## src/rtl/instr_fetch_unit.sv

```systemverilog
// rtl/instr_fetch_unit.sv - sequential instruction prefetcher with redirect flush and registered decoder handshake
module instr_fetch_unit #(
    parameter logic [31:0] RESET_PC   = 32'h0000_0000,
    parameter int          FIFO_DEPTH = 4
) (
    input  logic        clk,
    input  logic        rst_n,
    output logic        imem_req,
    output logic [31:0] imem_addr,
    input  logic        imem_gnt,
    input  logic        imem_rvalid,
    input  logic [31:0] imem_rdata,
    input  logic        redirect,
    input  logic [31:0] redirect_pc,
    output logic [31:0] code,
    output logic [31:0] code_pc,
    output logic        code_valid,
    input  logic        code_ready
);

    localparam int PTR_W = (FIFO_DEPTH > 1) ? $clog2(FIFO_DEPTH) : 1;
    localparam int CNT_W = PTR_W + 1;

    typedef enum logic [1:0] {
        S_REQ     = 2'd0,
        S_WAIT    = 2'd1,
        S_DISCARD = 2'd2
    } state_e;

    state_e             state_q, state_d;
    logic [31:0]        fetch_pc_q, fetch_pc_d;
    logic               imem_req_q, imem_req_d;
    logic [CNT_W-1:0]   count_q, count_d;
    logic [PTR_W-1:0]   rd_ptr_q, rd_ptr_d;
    logic [PTR_W-1:0]   wr_ptr_q, wr_ptr_d;
    logic [31:0]        code_q, code_d;
    logic [31:0]        code_pc_q, code_pc_d;
    logic               code_valid_q, code_valid_d;
    logic [63:0]        mem_q [FIFO_DEPTH];

    logic               granted;
    logic               push;
    logic               pop;
    logic [31:0]        req_pc;
    logic [CNT_W-1:0]   remaining;
    logic [63:0]        head_word;

    assign granted = imem_req_q & imem_gnt;
    assign push    = (state_q == S_WAIT) & imem_rvalid & ~redirect;
    assign pop     = code_valid_q & code_ready & ~redirect;
    // fetch_pc was advanced on grant, so the outstanding request is one word behind it
    assign req_pc  = fetch_pc_q - 32'd4;

    always_comb begin
        state_d    = state_q;
        fetch_pc_d = fetch_pc_q;
        case (state_q)
            S_REQ: begin
                if (granted) begin
                    state_d = redirect ? S_DISCARD : S_WAIT;
                end
            end
            S_WAIT: begin
                if (imem_rvalid) begin
                    state_d = S_REQ;
                end else if (redirect) begin
                    state_d = S_DISCARD;
                end
            end
            S_DISCARD: begin
                if (imem_rvalid) begin
                    state_d = S_REQ;
                end
            end
            default: state_d = S_REQ;
        endcase

        if (redirect) begin
            fetch_pc_d = redirect_pc & ~32'h3;
        end else if ((state_q == S_REQ) && granted) begin
            fetch_pc_d = fetch_pc_q + 32'd4;
        end
    end

    always_comb begin
        count_d  = count_q;
        rd_ptr_d = rd_ptr_q;
        wr_ptr_d = wr_ptr_q;
        if (redirect) begin
            count_d  = '0;
            rd_ptr_d = '0;
            wr_ptr_d = '0;
        end else begin
            count_d  = count_q + CNT_W'(push) - CNT_W'(pop);
            rd_ptr_d = rd_ptr_q + PTR_W'(pop);
            wr_ptr_d = wr_ptr_q + PTR_W'(push);
        end
    end

    // The head register is loaded with next cycle's oldest word; a push into an
    // otherwise drained FIFO bypasses storage so it is visible one cycle later.
    always_comb begin
        remaining = count_q - CNT_W'(pop);
        if (remaining == '0) begin
            head_word = {imem_rdata, req_pc};
        end else begin
            head_word = mem_q[rd_ptr_d];
        end
        code_valid_d = (count_d != '0);
        code_d       = code_q;
        code_pc_d    = code_pc_q;
        if (code_valid_d) begin
            code_d    = head_word[63:32];
            code_pc_d = head_word[31:0];
        end
        imem_req_d = (state_d == S_REQ) && (count_d < CNT_W'(FIFO_DEPTH));
    end

    always_ff @(posedge clk or negedge rst_n) begin
        if (!rst_n) begin
            state_q      <= S_REQ;
            fetch_pc_q   <= RESET_PC;
            imem_req_q   <= 1'b0;
            count_q      <= '0;
            rd_ptr_q     <= '0;
            wr_ptr_q     <= '0;
            code_q       <= '0;
            code_pc_q    <= '0;
            code_valid_q <= 1'b0;
        end else begin
            state_q      <= state_d;
            fetch_pc_q   <= fetch_pc_d;
            imem_req_q   <= imem_req_d;
            count_q      <= count_d;
            rd_ptr_q     <= rd_ptr_d;
            wr_ptr_q     <= wr_ptr_d;
            code_q       <= code_d;
            code_pc_q    <= code_pc_d;
            code_valid_q <= code_valid_d;
        end
    end

    always_ff @(posedge clk) begin
        if (push) begin
            mem_q[wr_ptr_q] <= {imem_rdata, req_pc};
        end
    end

    assign imem_req   = imem_req_q;
    assign imem_addr  = fetch_pc_q;
    assign code       = code_q;
    assign code_pc    = code_pc_q;
    assign code_valid = code_valid_q;

endmodule
```

## config.mk

```make
export PLATFORM = asap7
export DESIGN_NAME = instr_fetch_unit
export DESIGN_NICKNAME = d
export VERILOG_FILES = /design/src/rtl/instr_fetch_unit.sv
export SDC_FILE = /design/constraint.sdc
export NUM_CORES = 1
export LEC_CHECK = 0
export ABC_AREA = 1
export BUFFER_PORTS_ARGS = -buffer_cell BUFx2_ASAP7_75t_R
export CAP_MARGIN = 20
export CORE_UTILIZATION = 61
export CORNER = TC
export CTS_CLUSTER_SIZE = 25
export DETAILED_ROUTE_END_ITERATION = 10
export PLACE_DENSITY_LB_ADDON = 0.2
export SYNTH_ARGS = -nofsm -noshare
export SYNTH_HDL_FRONTEND = slang
export SYNTH_SLANG_ARGS = --single-unit
export TNS_END_PERCENT = 5
```

## constraint.sdc

```tcl
# times in ps, capacitances in fF
create_clock -name clk -period 500 [get_ports clk]
set_input_delay 50 -clock clk [delete_from_list [all_inputs] [get_ports clk]]
set_output_delay 50 -clock clk [all_outputs]
set_load 2 [all_outputs]
```

==> Word level (Yosys, flattened, before mapping) <==
Memory sizes are Yosys's and may differ from the RTL's.
Cells that the tools add are included.
{ "word_totals": {"ff_bits": 107, "ram_bits": 256, "out_inout_bits": 98, "word_cells": 47, "memories": 1} }
{ "mem_list": {"columns": ["name", "words", "word_bits", "rd", "rd_ports_with_merged_regs", "write_ports", "line_no", "text"], "rows": [
  ["mem_q", 4, 64, 1, 0, 1, "39", "logic [63:0] mem_q [FIFO_DEPTH];"]
]} }
{ "classes": {"n_addsub": 7, "magnitude_cmp": 1, "n_eq_ne": 2, "muxes": 14, "bitwise_logic": 6, "n_reduce_logical": 7} }
{ "ops": {"columns": ["op", "n"], "rows": [
  ["$mux W32", 2],
  ["$mux W64", 1],
  ["$add A32 B3 Y32 const B", 1],
  ["$sub A32 B3 Y32 const B", 1],
  ["$mux W2", 7],
  ["$pmux W2 S3", 1],
  ["$sub A3 B1 Y3", 2],
  ["$and A1 B1 Y1", 5],
  ["$add A2 B1 Y2", 2],
  ["$logic_not A2 Y1", 2],
  ["$add A3 B1 Y3", 1],
  ["$logic_not A3 Y1", 1],
  ["$lt A3 B3 Y1 const B", 1],
  ["$mux W3", 1],
  ["$reduce_bool A3 Y1", 1],
  ["$eq A2 B1 Y1 const B", 1],
  ["$eq A2 B2 Y1 const B", 1],
  ["$logic_and A1 B1 Y1", 2],
  ["$mux W1", 2],
  ["$reduce_bool A2 Y1", 1],
  ["$not A1 Y1", 1]
]} }

==> Depth between registers and ports, before layout <==
Gate-level depths: netlist of the first run.
{ "logic_depth": {"ltp_word": 8, "ltp_mapped": 16, "ltp_nobuf": 15} }

==> Worst setup path after synthesis of the first run <==
No wires, ideal clock.
{ "synth_timing": {"path_type": "register to register", "start": "register state_q[1]", "end": "register code_q[0] (netlist: code[0])", "setup_ps": 23.3, "t_arrival_ps": 397.3, "path_slack_ps": 79.4, "stages_incl_launch_ff": 15, "n_path_buf": 2, "period_less_slack_ps": 420.6, "path_cell_list": "DFFASRHQNx1 INVx2 NOR2x1 NAND2x2 XOR2x1 INVx2 NAND2x2 INVx1 FAx1 OAI22x1 AOI21x1 BUFx12f BUFx12f AND2x4 AOI21x1"} }
{ "synth_via": {"elab_chain_cells": 7} }
{ "synth_rtl": {"columns": ["element", "line_no", "text"], "rows": [
  ["start, declared", "30", "state_e state_q, state_d;"],
  ["start signal, assigned", "131", "state_q <= state_d;"],
  ["$eq A2 B1 Y1", "49", "assign push = (state_q == S_WAIT) & imem_rvalid & ~redirect;"],
  ["$and A1 B1 Y1 (2 in a row)", "49", null],
  ["$add A3 B1 Y3", "94", "count_d = count_q + CNT_W'(push) - CNT_W'(pop);"],
  ["$sub A3 B1 Y3", "94", null],
  ["$mux W3", "89", "if (redirect) begin"],
  ["$reduce_bool A3 Y1", "109", "code_valid_d = (count_d != '0);"],
  ["end signal, assigned", "137", "code_q <= code_d;"],
  ["end, declared", "36", "logic [31:0] code_q, code_d;"]
]} }
Every way passes these cells.
A chain may end at the register's enable or synchronous reset.

==> Worst setup path after layout of the first run <==
{ "layout_timing": {"start": "register code_valid_q (netlist: code_valid)", "end": "register code_q[27] (netlist: code[27])"} }
{ "layout_via": {"elab_chain_cells": 6, "elab_cells_between_ends": 11, "cone_classes": "3 x add/sub; 3 x mux; 2 x bitwise; 2 x reduce/logical; 1 x memory"} }
{ "layout_rtl": {"columns": ["element", "line_no", "text"], "rows": [
  ["start, declared", "38", "logic code_valid_q, code_valid_d;"],
  ["start signal, assigned", "139", "code_valid_q <= code_valid_d;"],
  ["$and A1 B1 Y1 * (2 in a row)", "50", "assign pop = code_valid_q & code_ready & ~redirect;"],
  ["$add A2 B1 Y2", "95", "rd_ptr_d = rd_ptr_q + PTR_W'(pop);"],
  ["$mux W2", "89", null],
  ["$mem_v2 Z4 W64", null, null],
  ["$mux W64", "104", "if (remaining == '0) begin"]
]} }
Every way passes the cells marked *; elsewhere a longest branch is shown, timed or not.

==> key figures, run 1 <==
Run status
  • Status: finished clean

Finish
  • Fin util: 70.4%
  • Final Instance Area: 308 sq um
  • P&R area growth vs syn: 13.7%
  • Share of cells above drive strength 1: 26.2%
  • Non-Filler Instances: 2525
  • Nets@finish: 2408
  • Ant diodes: 0
  • Most common cell after layout, fill and taps aside: BUFx2
  • Commonest cells after routing, fill and taps aside: BUFx2 (331), NOR2x1 (275), AO21x1 (255)

STA
  • Slew headroom: 27.2%
  • RSZ-0062 raised after global routing: no
  • Count of final setup violators: 0
  • FMAX: 2040 MHz
  • Tcrit/Tclk final: roughly 100%
  • Fin. max-slew vios: 0
  • Setup tns final: 0 ps
  • Least-Margin Pin Slew: around 230 ps
  • Hold Vio Cnt, Final: 0
  • Layout Skew: 7.10 ps
  • Crit path time final: 490 ps

Routing
  • Number of remaining DRC errors: 0
  • DR WL/cell: 2.21 um
  • Total wire length: 5.57 mm
  • Antenna viol nets, final: 0
  • M3 wire len: 2.84 mm
  • Via count: 18700
  • Iter 0 DRT Violations: 348
  • M2 WL: between 2 and 2.5 mm
  • Vias per cell: 7.41
  • Count of TritonRoute iterations in the first routing pass: 4
  • M4 WL: 582 um

Pwr
  • PD cells: 11000 nW/um^2
  • Overall Power: 3.38 mW
  • Worst vdd ir: 6.28 mV
  • LEAKAGE: 247 nW

Placed design
  • Routability cong.: roughly 0.54
  • DPL Wire Length: 3.37 mm
  • Placed cell area: 284 sq um
  • DP Cell Count: 2281
  • IO buf count: 161

Worst setup path
  • WP data required: just under 600 ps
  • Crit path buf inv count: 5
  • CP max FO: 52
  • CP startpoint: code_valid
  • Worst Path Arrival: between 500 and 600 ps
  • Cells along the critical path: INVx3 -> NAND2x2 -> NOR2x2 -> XOR2x1 -> INVx2 -> NAND2x2 -> INVx2 -> FAx1 -> BUFx3 -> OAI22x1 -> AOI21x1 -> BUFx24 -> AND2x4 -> AOI21x1
  • Worst reg2reg path startpoint: code_valid
  • Cell family with most CP delay: buffers and inverters
  • Crit. End Element: flip-flop
  • Crit path largest cell delay: approximately 70 ps
  • CP Class: flip-flop to flip-flop
  • Critical-path top delay cell: DFFASRHQNx1
  • Critical Path Source Type: flip-flop

Logic synthesis
  • Synth top area share: 26.7%
  • Top cells by area, synth: DFFHQNx1 (27%), DFFASRHQNx1 (14%), NOR2x1 (8.9%)
  • Cells after Synth: 1981
  • Cell taking the most area after synthesis: DFFHQNx1
  • Synth unique cells: 42
  • Yosys warns: 1
  • Ys flop type: DFFHQNx1
  • Synthesized area per cell: 0.137 sq um
  • Seq/Total Area, Yosys: 41.1%
  • Yosys reg bits: 351
  • Mapped cell area: approximately 270 sq um
  • Ys async rst share: 29.3%

Worst hold path
  • HP Class: input port to flip-flop
  • Hold path start: imem_rdata[18]

Clock tree
  • CTS max path bufs: 3
  • Skew-Pair Late Insertion Delay: 102 ps
  • CTS tree: done
  • Number of clock sinks: 351
  • Worst-path clk slew: 16 ps
  • CTS root buffer: BUFx4
  • CTS buffer count: 43
  • H-Tree Depth: 2

Die
  • CORE AREA: 438 sq um
  • Row Count: 77
  • Die Width: 23.1 um
  • Chip height: 23.1 um
  • Die ar.: 533 sq um
  • IO Pins: 168
  • Initial Util: slightly above 60%

Job
  • Total of max-cap violations: 0

GRT
  • First-pass GRT wire length: between 8 and 9 mm
  • Via count of the first global-routing pass: 17700
  • Largest net degree at the start of global routing: about 100
  • GRT Residual Overflow: 0
  • Gr usage total: 12.6%
[repair_timing]
item,4_1_cts,5_1_grt
setup endpoints to repair,0,44
resized for setup,0,8
hold buffers,152,4
setup buffers,0,9
endpoints found under the hold margin,238,5
[metrics by stage]
| step | hold WS (ps) | worst slack (ps) |
|---|---|---|
| 4_1_cts | 0.0517 | 7.51 |
| 2_1_floorplan | 28.8 | 79.4 |
| 6_report | 11.4 | 10.0 |
| 3_3_place_gp | 65.1 | 20.2 |
| 3_5_place_dp | 66.1 | 2.56 |
| 5_1_grt | 2.29 | 1.72 |
[Yosys cell counts, types with 10 or more instances]
master,instances
AOI211x1,109
DFFHQNx1,248
AND2x2,109
BUFx2,114
NAND2x2,12
AO21x1,256
INVx1,144
DFFASRHQNx1,103
AOI21x1,178
AND2x4,10
BUFx3,24
XOR2x2,23
OAI21x1,95
AO22x1,15
NOR3x1,10
NAND2x1,57
AND3x1,125
NOR2x1,276
[cell families after synthesis]
family	share of synthesized area [%]
compound gates	28.7
simple gates	21.2
flops	41.1
buf+inv	7.54
xor+xnor	1.42
other cells	0.0322
fa+ha+maj	0.0752
[report_power, final]
part / total [mW] / leakage, nW / internal, mW / switching [mW]
Combinational: 1.38 / 160 / 0.607 / 0.772
Sequential: 1.29 / 72.4 / 1.14 / 0.150
Clock: 0.713 / 14.7 / 0.411 / 0.301
Total: 3.38 / 247 / 2.16 / 1.22
[flip-flops by register name, indices dropped and copies added (netlist names)]
name and flops:
code 32, code_pc 30, code_valid 1, count_q 3, imem_addr 30, imem_req 1, mem_q 248, rd_ptr_q 2
state_q 2, wr_ptr_q 2
[final timing paths]
check / cells past startpoint / endpoint / slack (ps)
setup / recovery: 14 / code[27] / 10
hold / removal: 5 / code[18] / 11
setup reg to reg: 14 / code[27] / 10
hold reg to reg: 2 / mem_q[1][24] / 66
max in group asynchronous: 5 / code[24] / 391
min in group asynchronous: 5 / imem_addr[7] / 13
[worst min-delay path: cells and delay by family]
| kind | cells | cell delay [ps] |
|---|---|---|
| buffers and inverters | 3 | 54 |
| AOI/OAI and AO/OA | 2 | 23 |
[area by class of cell]
class	count	area (sq um)
flip-flops and latches	351	111
inverters	153	6.91
clock buffers	78	11.2
clock inverters	1	0.0729
tie cells	107	4.68
fillers	2173	129
repair buffers	360	29.8
well taps	154	4.49
multi-input cells	1321	140
[layer usage]
metal	track usage (%)	vias up	share of wire, %
M7	0	-	0
M6	0	0	0
M5	2.06	0	2.2
M4	3.00	143	10
M3	27.1	1096	51
M2	29.0	10200	36
M1	-	7245	-
No activity file was read; power rests on OpenSTA's default activity.
==> run 2, diff against run 1 <==
--- a/config.mk
+++ b/config.mk
@@ -8,6 +8,7 @@
 export ABC_AREA = 1
 export BUFFER_PORTS_ARGS = -buffer_cell BUFx2_ASAP7_75t_R
 export CAP_MARGIN = 20
+export CORE_ASPECT_RATIO = 1.4
 export CORE_UTILIZATION = 61
 export CORNER = TC
 export CTS_CLUSTER_SIZE = 25
@@ -16,4 +17,3 @@
 export SYNTH_ARGS = -nofsm -noshare
 export SYNTH_HDL_FRONTEND = slang
 export SYNTH_SLANG_ARGS = --single-unit
-export TNS_END_PERCENT = 5
==> run 2 against run 1 <==
Net effect: wire length fell by 3.1%; non-clock buffer count fell by 72; cell count fell by 3.5%; core utilization fell by 2.7 points; critical path type unchanged; critical endpoint is now code_pc[9]; largest cell class unchanged; highest routed layer unchanged.
==> key figures, run 2 (synthesis results as in run 1) <==
Run status
  • Status: finished clean

Routing
  • Vias per cell: 7.52
  • Iter 0 DRT Violations: 386
  • Via count: ~18000
  • Number of remaining DRC errors: 0
  • Antenna viol nets, final: 0
  • M4 WL: roughly 510 um
  • M2 WL: around 2 mm
  • Count of TritonRoute iterations in the first routing pass: 3
  • M3 wire len: 2.79 mm
  • Total wire length: 5.40 mm
  • DR WL/cell: 2.22 um

Clock tree
  • Cts repair resizes: 0
  • CTS max path bufs: 3
  • Post-CTS Hold Buffers: 80
  • CTS buffer count: 19
  • CTS root buffer: BUFx8
  • CTS tree: done
  • Post-CTS Setup Bufs: 0
  • H-Tree Depth: 1
  • Skew-Pair Late Insertion Delay: around 89 ps
  • Worst-path clk slew: 18 ps
  • Number of clock sinks: 351

Finish
  • Nets@finish: 2312
  • Share of cells above drive strength 1: 22.2%
  • Non-Filler Instances: 2437
  • Most flops, register: mem_q
  • Commonest cells after routing, fill and taps aside: NOR2x1 (276), AO21x1 (255), DFFHQNx1 (248)
  • Most common cell after layout, fill and taps aside: NOR2x1
  • Ant diodes: 0
  • Max reg flops: 248
  • P&R area growth vs syn: 10.2%
  • Fin util: between 60% and 70%

Worst hold path
  • Worst hold endpoint: code[4]
  • HP Class: input port to flip-flop
  • Hold path start: imem_rdata[4]
  • Hold Path Depth: 4

STA
  • Worst setup margin: 18.8 ps
  • Count of final setup violators: 0
  • Layout Skew: 8.80 ps
  • FMAX: roughly 2100 MHz
  • Tcrit/Tclk final: 96.2%
  • RSZ-0062 raised after global routing: no
  • Slew headroom: 31.2%
  • Setup tns final: 0 ps
  • Least-Margin Pin Slew: 220 ps
  • Fin. max-slew vios: 0
  • Hold Vio Cnt, Final: 0
  • Crit path time final: ~480 ps

Worst setup path
  • Critical-path top delay cell: DFFASRHQNx1
  • Crit path largest cell delay: 74 ps
  • Flop2flop setup slack: 19 ps
  • Cells along the critical path: INVx2 -> NOR2x1 -> NAND2x2 -> XOR2x1 -> INVx2 -> NAND2x2 -> INVx1 -> FAx1 -> OAI22x1 -> AOI21x1 -> BUFx6f -> BUFx6f -> AND2x2 -> AOI21x1
  • CP Class: flip-flop to flip-flop
  • Crit path buf inv count: 5
  • Crit. End Element: flip-flop
  • Critical Path Source Type: flip-flop
  • Reg-to-reg endpoint: code_pc[9]
  • Reg2Reg Depth: 14
  • WP data required: 565 ps
  • Worst Path Arrival: 546 ps
  • Worst reg2reg path startpoint: state_q[1]
  • Cell family with most CP delay: buffers and inverters
  • CP max FO: 28

GRT
  • Gr usage total: around 12%
  • Via count of the first global-routing pass: 17500
  • First-pass GRT wire length: 8.82 mm
  • Largest net degree at the start of global routing: 103
  • GRT Residual Overflow: 0

Pwr
  • PD cells: 10700 nW/um^2
  • Worst vdd ir: around 4.7 mV
  • LEAKAGE: roughly 240 nW
  • Overall Power: 3.21 mW

Die
  • IO Pins: between 150 and 200
  • Chip height: 27.0 um
  • Die ar.: about 530 sq um
  • Die Width: 19.8 um
  • Initial Util: 61.5%
  • CORE AREA: 441 sq um
  • Row Count: 92

Placed design
  • DP Cell Count: 2324
  • Routability cong.: about 0.56
  • IO buf count: about 160
  • DPL Wire Length: 3.50 mm
  • Pre-CTS WS: 25.7 ps

Job
  • Total of max-cap violations: 0
-- run 2: cell count changes in the layout (fill, tap and decap cells not counted), sizes merged --
cell,change
CKINVDC,+1
INV,+2
BUF,-121
-- run 2: cell type report --
cell class / count / area (sq um)
Clock buffer: 29 / 7.32
Fill cell: 2294 / 142
Tap cell: 184 / 5.37
Sequential cell: 351 / 111
Inverter: 153 / 6.90
Multi-Input combinational cell: 1321 / 139
Timing Repair Buffer: 288 / 23.3
Clock inverter: 4 / 0.627
Tie cell: 107 / 4.68
-- run 2: worst max path at each step --
stage               startpoint          to  slack, ps  depth (start not counted)
finish              state_q[1]  code_pc[9]         19                         14
global route        state_q[1]  code_pc[3]        0.7                         14
detailed placement  state_q[1]  code_pc[4]         26                         14
global placement    state_q[1]    code[30]         39                         14
floorplan           state_q[1]     code[0]         79                         14
CTS                 state_q[1]  code_pc[4]         22                         14
-- run 2: tightest hold or removal path, delay by kind of cell --
| kind | cells | cell delay [ps] |
|---|---|---|
| buffers and inverters | 2 | 37 |
| AO/OA/AOI/OAI | 2 | 23 |
-- run 2: metal layers --
| layer | track usage (%) | up-vias | share of wire (%) |
|---|---|---|---|
| M1 | - | 7032 | - |
| M6 | 0 | 0 | 0 |
| M2 | 29.4 | 10200 | 37 |
| M5 | 1.61 | 0 | 1.4 |
| M7 | 0 | - | 0 |
| M4 | 2.11 | 69 | 9.4 |
| M3 | 26.7 | 987 | 52 |
-- run 2: where the power goes --
| part | switching [mW] | total [mW] | leakage (nW) | internal (mW) |
|---|---|---|---|---|
| Sequential | 0.149 | 1.29 | 72.4 | 1.14 |
| Clock | 0.290 | 0.600 | 11.7 | 0.309 |
| Combinational | 0.762 | 1.32 | 151 | 0.560 |
-- run 2: stage by stage --
step | area (sq um) | hold slack [ps]
final | 299 | 6.23
after global routing | 299 | 3.31
after CTS | 299 | 4.64
after detailed placement | 285 | 66.1
after global placement | 285 | 65.2
after floorplan | 276 | 28.8
==> run 3, diff against run 2 <==
--- a/config.mk
+++ b/config.mk
@@ -14,6 +14,7 @@
 export CTS_CLUSTER_SIZE = 25
 export DETAILED_ROUTE_END_ITERATION = 10
 export PLACE_DENSITY_LB_ADDON = 0.2
+export SETUP_SLACK_MARGIN = 50.0
 export SYNTH_ARGS = -nofsm -noshare
 export SYNTH_HDL_FRONTEND = slang
 export SYNTH_SLANG_ARGS = --single-unit
==> run 3 against run 2 <==
Net effect: non-clock buffer count increased by 12; design area increased by 0.44%; register-to-register slack improved by 48 ps; via count increased by 0.38%; highest routed layer unchanged.
==> key figures, run 3 (synthesis results as in run 1) <==
Run status
  • Status: finished clean

STA
  • Tcrit/Tclk final: 86.6%
  • Layout Skew: 10.5 ps
  • Slew headroom: 25.7%
  • Fin. max-slew vios: 0
  • Hold Vio Cnt, Final: 0
  • FMAX: 2310 MHz
  • Setup tns final: 0 ps
  • Worst hold slack: 6.05 ps
  • Crit path time final: approximately 430 ps
  • Count of final setup violators: 0
  • Least-Margin Pin Slew: 238 ps
  • RSZ-0062 raised after global routing: yes

Worst setup path
  • Cells along the critical path: INVx2 -> NOR2x2 -> NAND2x2 -> XOR2x1 -> INVx2 -> NAND2x2 -> INVx1 -> FAx1 -> BUFx3 -> OAI22x1 -> AOI21x1 -> BUFx6f -> BUFx12f -> AND2x2 -> AOI21x1
  • WP data required: 565 ps
  • Reg-to-reg endpoint: code[26]
  • CP max FO: 24
  • Worst Path Arrival: 498 ps
  • Crit path largest cell delay: between 60 and 70 ps
  • Crit path buf inv count: 6
  • CP Class: flip-flop to flip-flop
  • Cell family with most CP delay: buffers and inverters
  • Worst reg2reg path startpoint: state_q[1]
  • Flop2flop setup slack: 67 ps
  • Reg2Reg Depth: 15
  • Crit. End Element: flip-flop
  • Critical-path top delay cell: DFFASRHQNx1
  • Critical Path Source Type: flip-flop

Die
  • Initial Util: around three fifths
  • Row Count: 92
  • CORE AREA: 441 sq um
  • Die Width: between 15 and 20 um
  • Die ar.: 534 sq um
  • Chip height: 27.0 um
  • IO Pins: 168

Placed design
  • DPL Wire Length: 3.50 mm
  • IO buf count: 161
  • Routability cong.: about 0.56

Routing
  • Via count: 18400
  • Count of TritonRoute iterations in the first routing pass: 3
  • Antenna viol nets, final: 0
  • Iter 0 DRT Violations: 367
  • Total wire length: 5.42 mm
  • Number of remaining DRC errors: 0
  • DR WL/cell: approximately 2.2 um
  • Vias per cell: 7.51

Pwr
  • PD cells: 10800 nW/um^2
  • LEAKAGE: about 240 nW
  • Worst vdd ir: 4.70 mV

Clock tree
  • CTS root buffer: BUFx8
  • Number of clock sinks: between 300 and 400
  • H-Tree Depth: 1
  • Worst-path clk slew: ~18 ps
  • CTS max path bufs: 3
  • CTS buffer count: 19
  • Skew-Pair Late Insertion Delay: 91 ps
  • CTS tree: done

Finish
  • Ant diodes: 0
  • Share of cells above drive strength 1: 22.7%
  • P&R area growth vs syn: 10.7%
  • Most common cell after layout, fill and taps aside: NOR2x1
  • Commonest cells after routing, fill and taps aside: NOR2x1 (275), AO21x1 (255), DFFHQNx1 (248)
  • Most flops, register: mem_q
  • Max reg flops: 248
  • Nets@finish: ~2300

Worst hold path
  • Hold path start: imem_rdata[4]
  • Hold Path Depth: 4
  • Worst hold endpoint: code[4]
  • HP Class: input port to flip-flop

GRT
  • GRT Residual Overflow: 0
  • First-pass GRT wire length: 8.84 mm
  • Largest net degree at the start of global routing: 103
  • Via count of the first global-routing pass: 17500
  • Gr usage total: between 10% and 20%

Job
  • Total of max-cap violations: 0
## run 3: cell type report
class                           instances  area, sq um
Inverter                              153         6.90
Clock inverter                          4        0.627
Fill cell                            2286          141
Sequential cell                       351          111
Tap cell                              184         5.37
Clock buffer                           29         7.32
Tie cell                              107         4.68
Timing Repair Buffer                  300         24.5
Multi-Input combinational cell       1321          139
## run 3: worst max-delay path by stage
stage	startpoint	endpoint	slack, ps	depth (start not counted)
floorplan	state_q[1]	code[0]	79	14
global placement	state_q[1]	code[30]	39	14
detailed placement	state_q[1]	code_pc[4]	26	14
CTS	state_q[1]	code_pc[4]	55	15
global route	state_q[1]	code[26]	50	15
finish	state_q[1]	code[26]	67	15
## run 3: repair_timing
item	4_1_cts	5_1_grt
setup endpoints to repair	49	34
endpoints found under the hold margin	205	0
setup buffers	8	3
resized for setup	2	3
gates cloned	0	1
pin swaps	3	1
hold buffers	80	0
## run 3: stage by stage
stage	std cells	util [%]	cell area [sq um]	power [mW]	worst slack, ps
2_1_floorplan	2086	-	276	2.43	79.4
3_3_place_gp	2324	64.6	285	2.60	38.7
3_5_place_dp	2324	64.6	285	2.63	25.7
4_1_cts	2445	67.9	300	3.23	55.0
5_1_grt	2449	68.0	300	3.34	49.7
6_report	2449	68.0	300	3.23	66.8
## run 3: metal layers
| layer | vias to the layer above | GRT usage, % | wire [um] |
|---|---|---|---|
| M5 | 0 | 1.61 | 79 |
| M2 | 10300 | 29.4 | 2040 |
| M3 | 981 | 26.8 | 2810 |
| M4 | 67 | 2.08 | 491 |
| M1 | 7055 | - | - |
| M7 | - | 0 | 0 |
| M6 | 0 | 0 | 0 |
## run 3: worst min-delay path: stages
cell	delay [ps]
BUFx2	15
BUFx2	22
AOI21x1	13
AOI21x1	10
## run 3: where the power goes
group	internal [mW]	total (mW)	switching, mW	leakage, nW
Clock	0.309	0.600	0.291	11.7
Sequential	1.14	1.28	0.148	72.4
Combinational	0.577	1.35	0.769	153
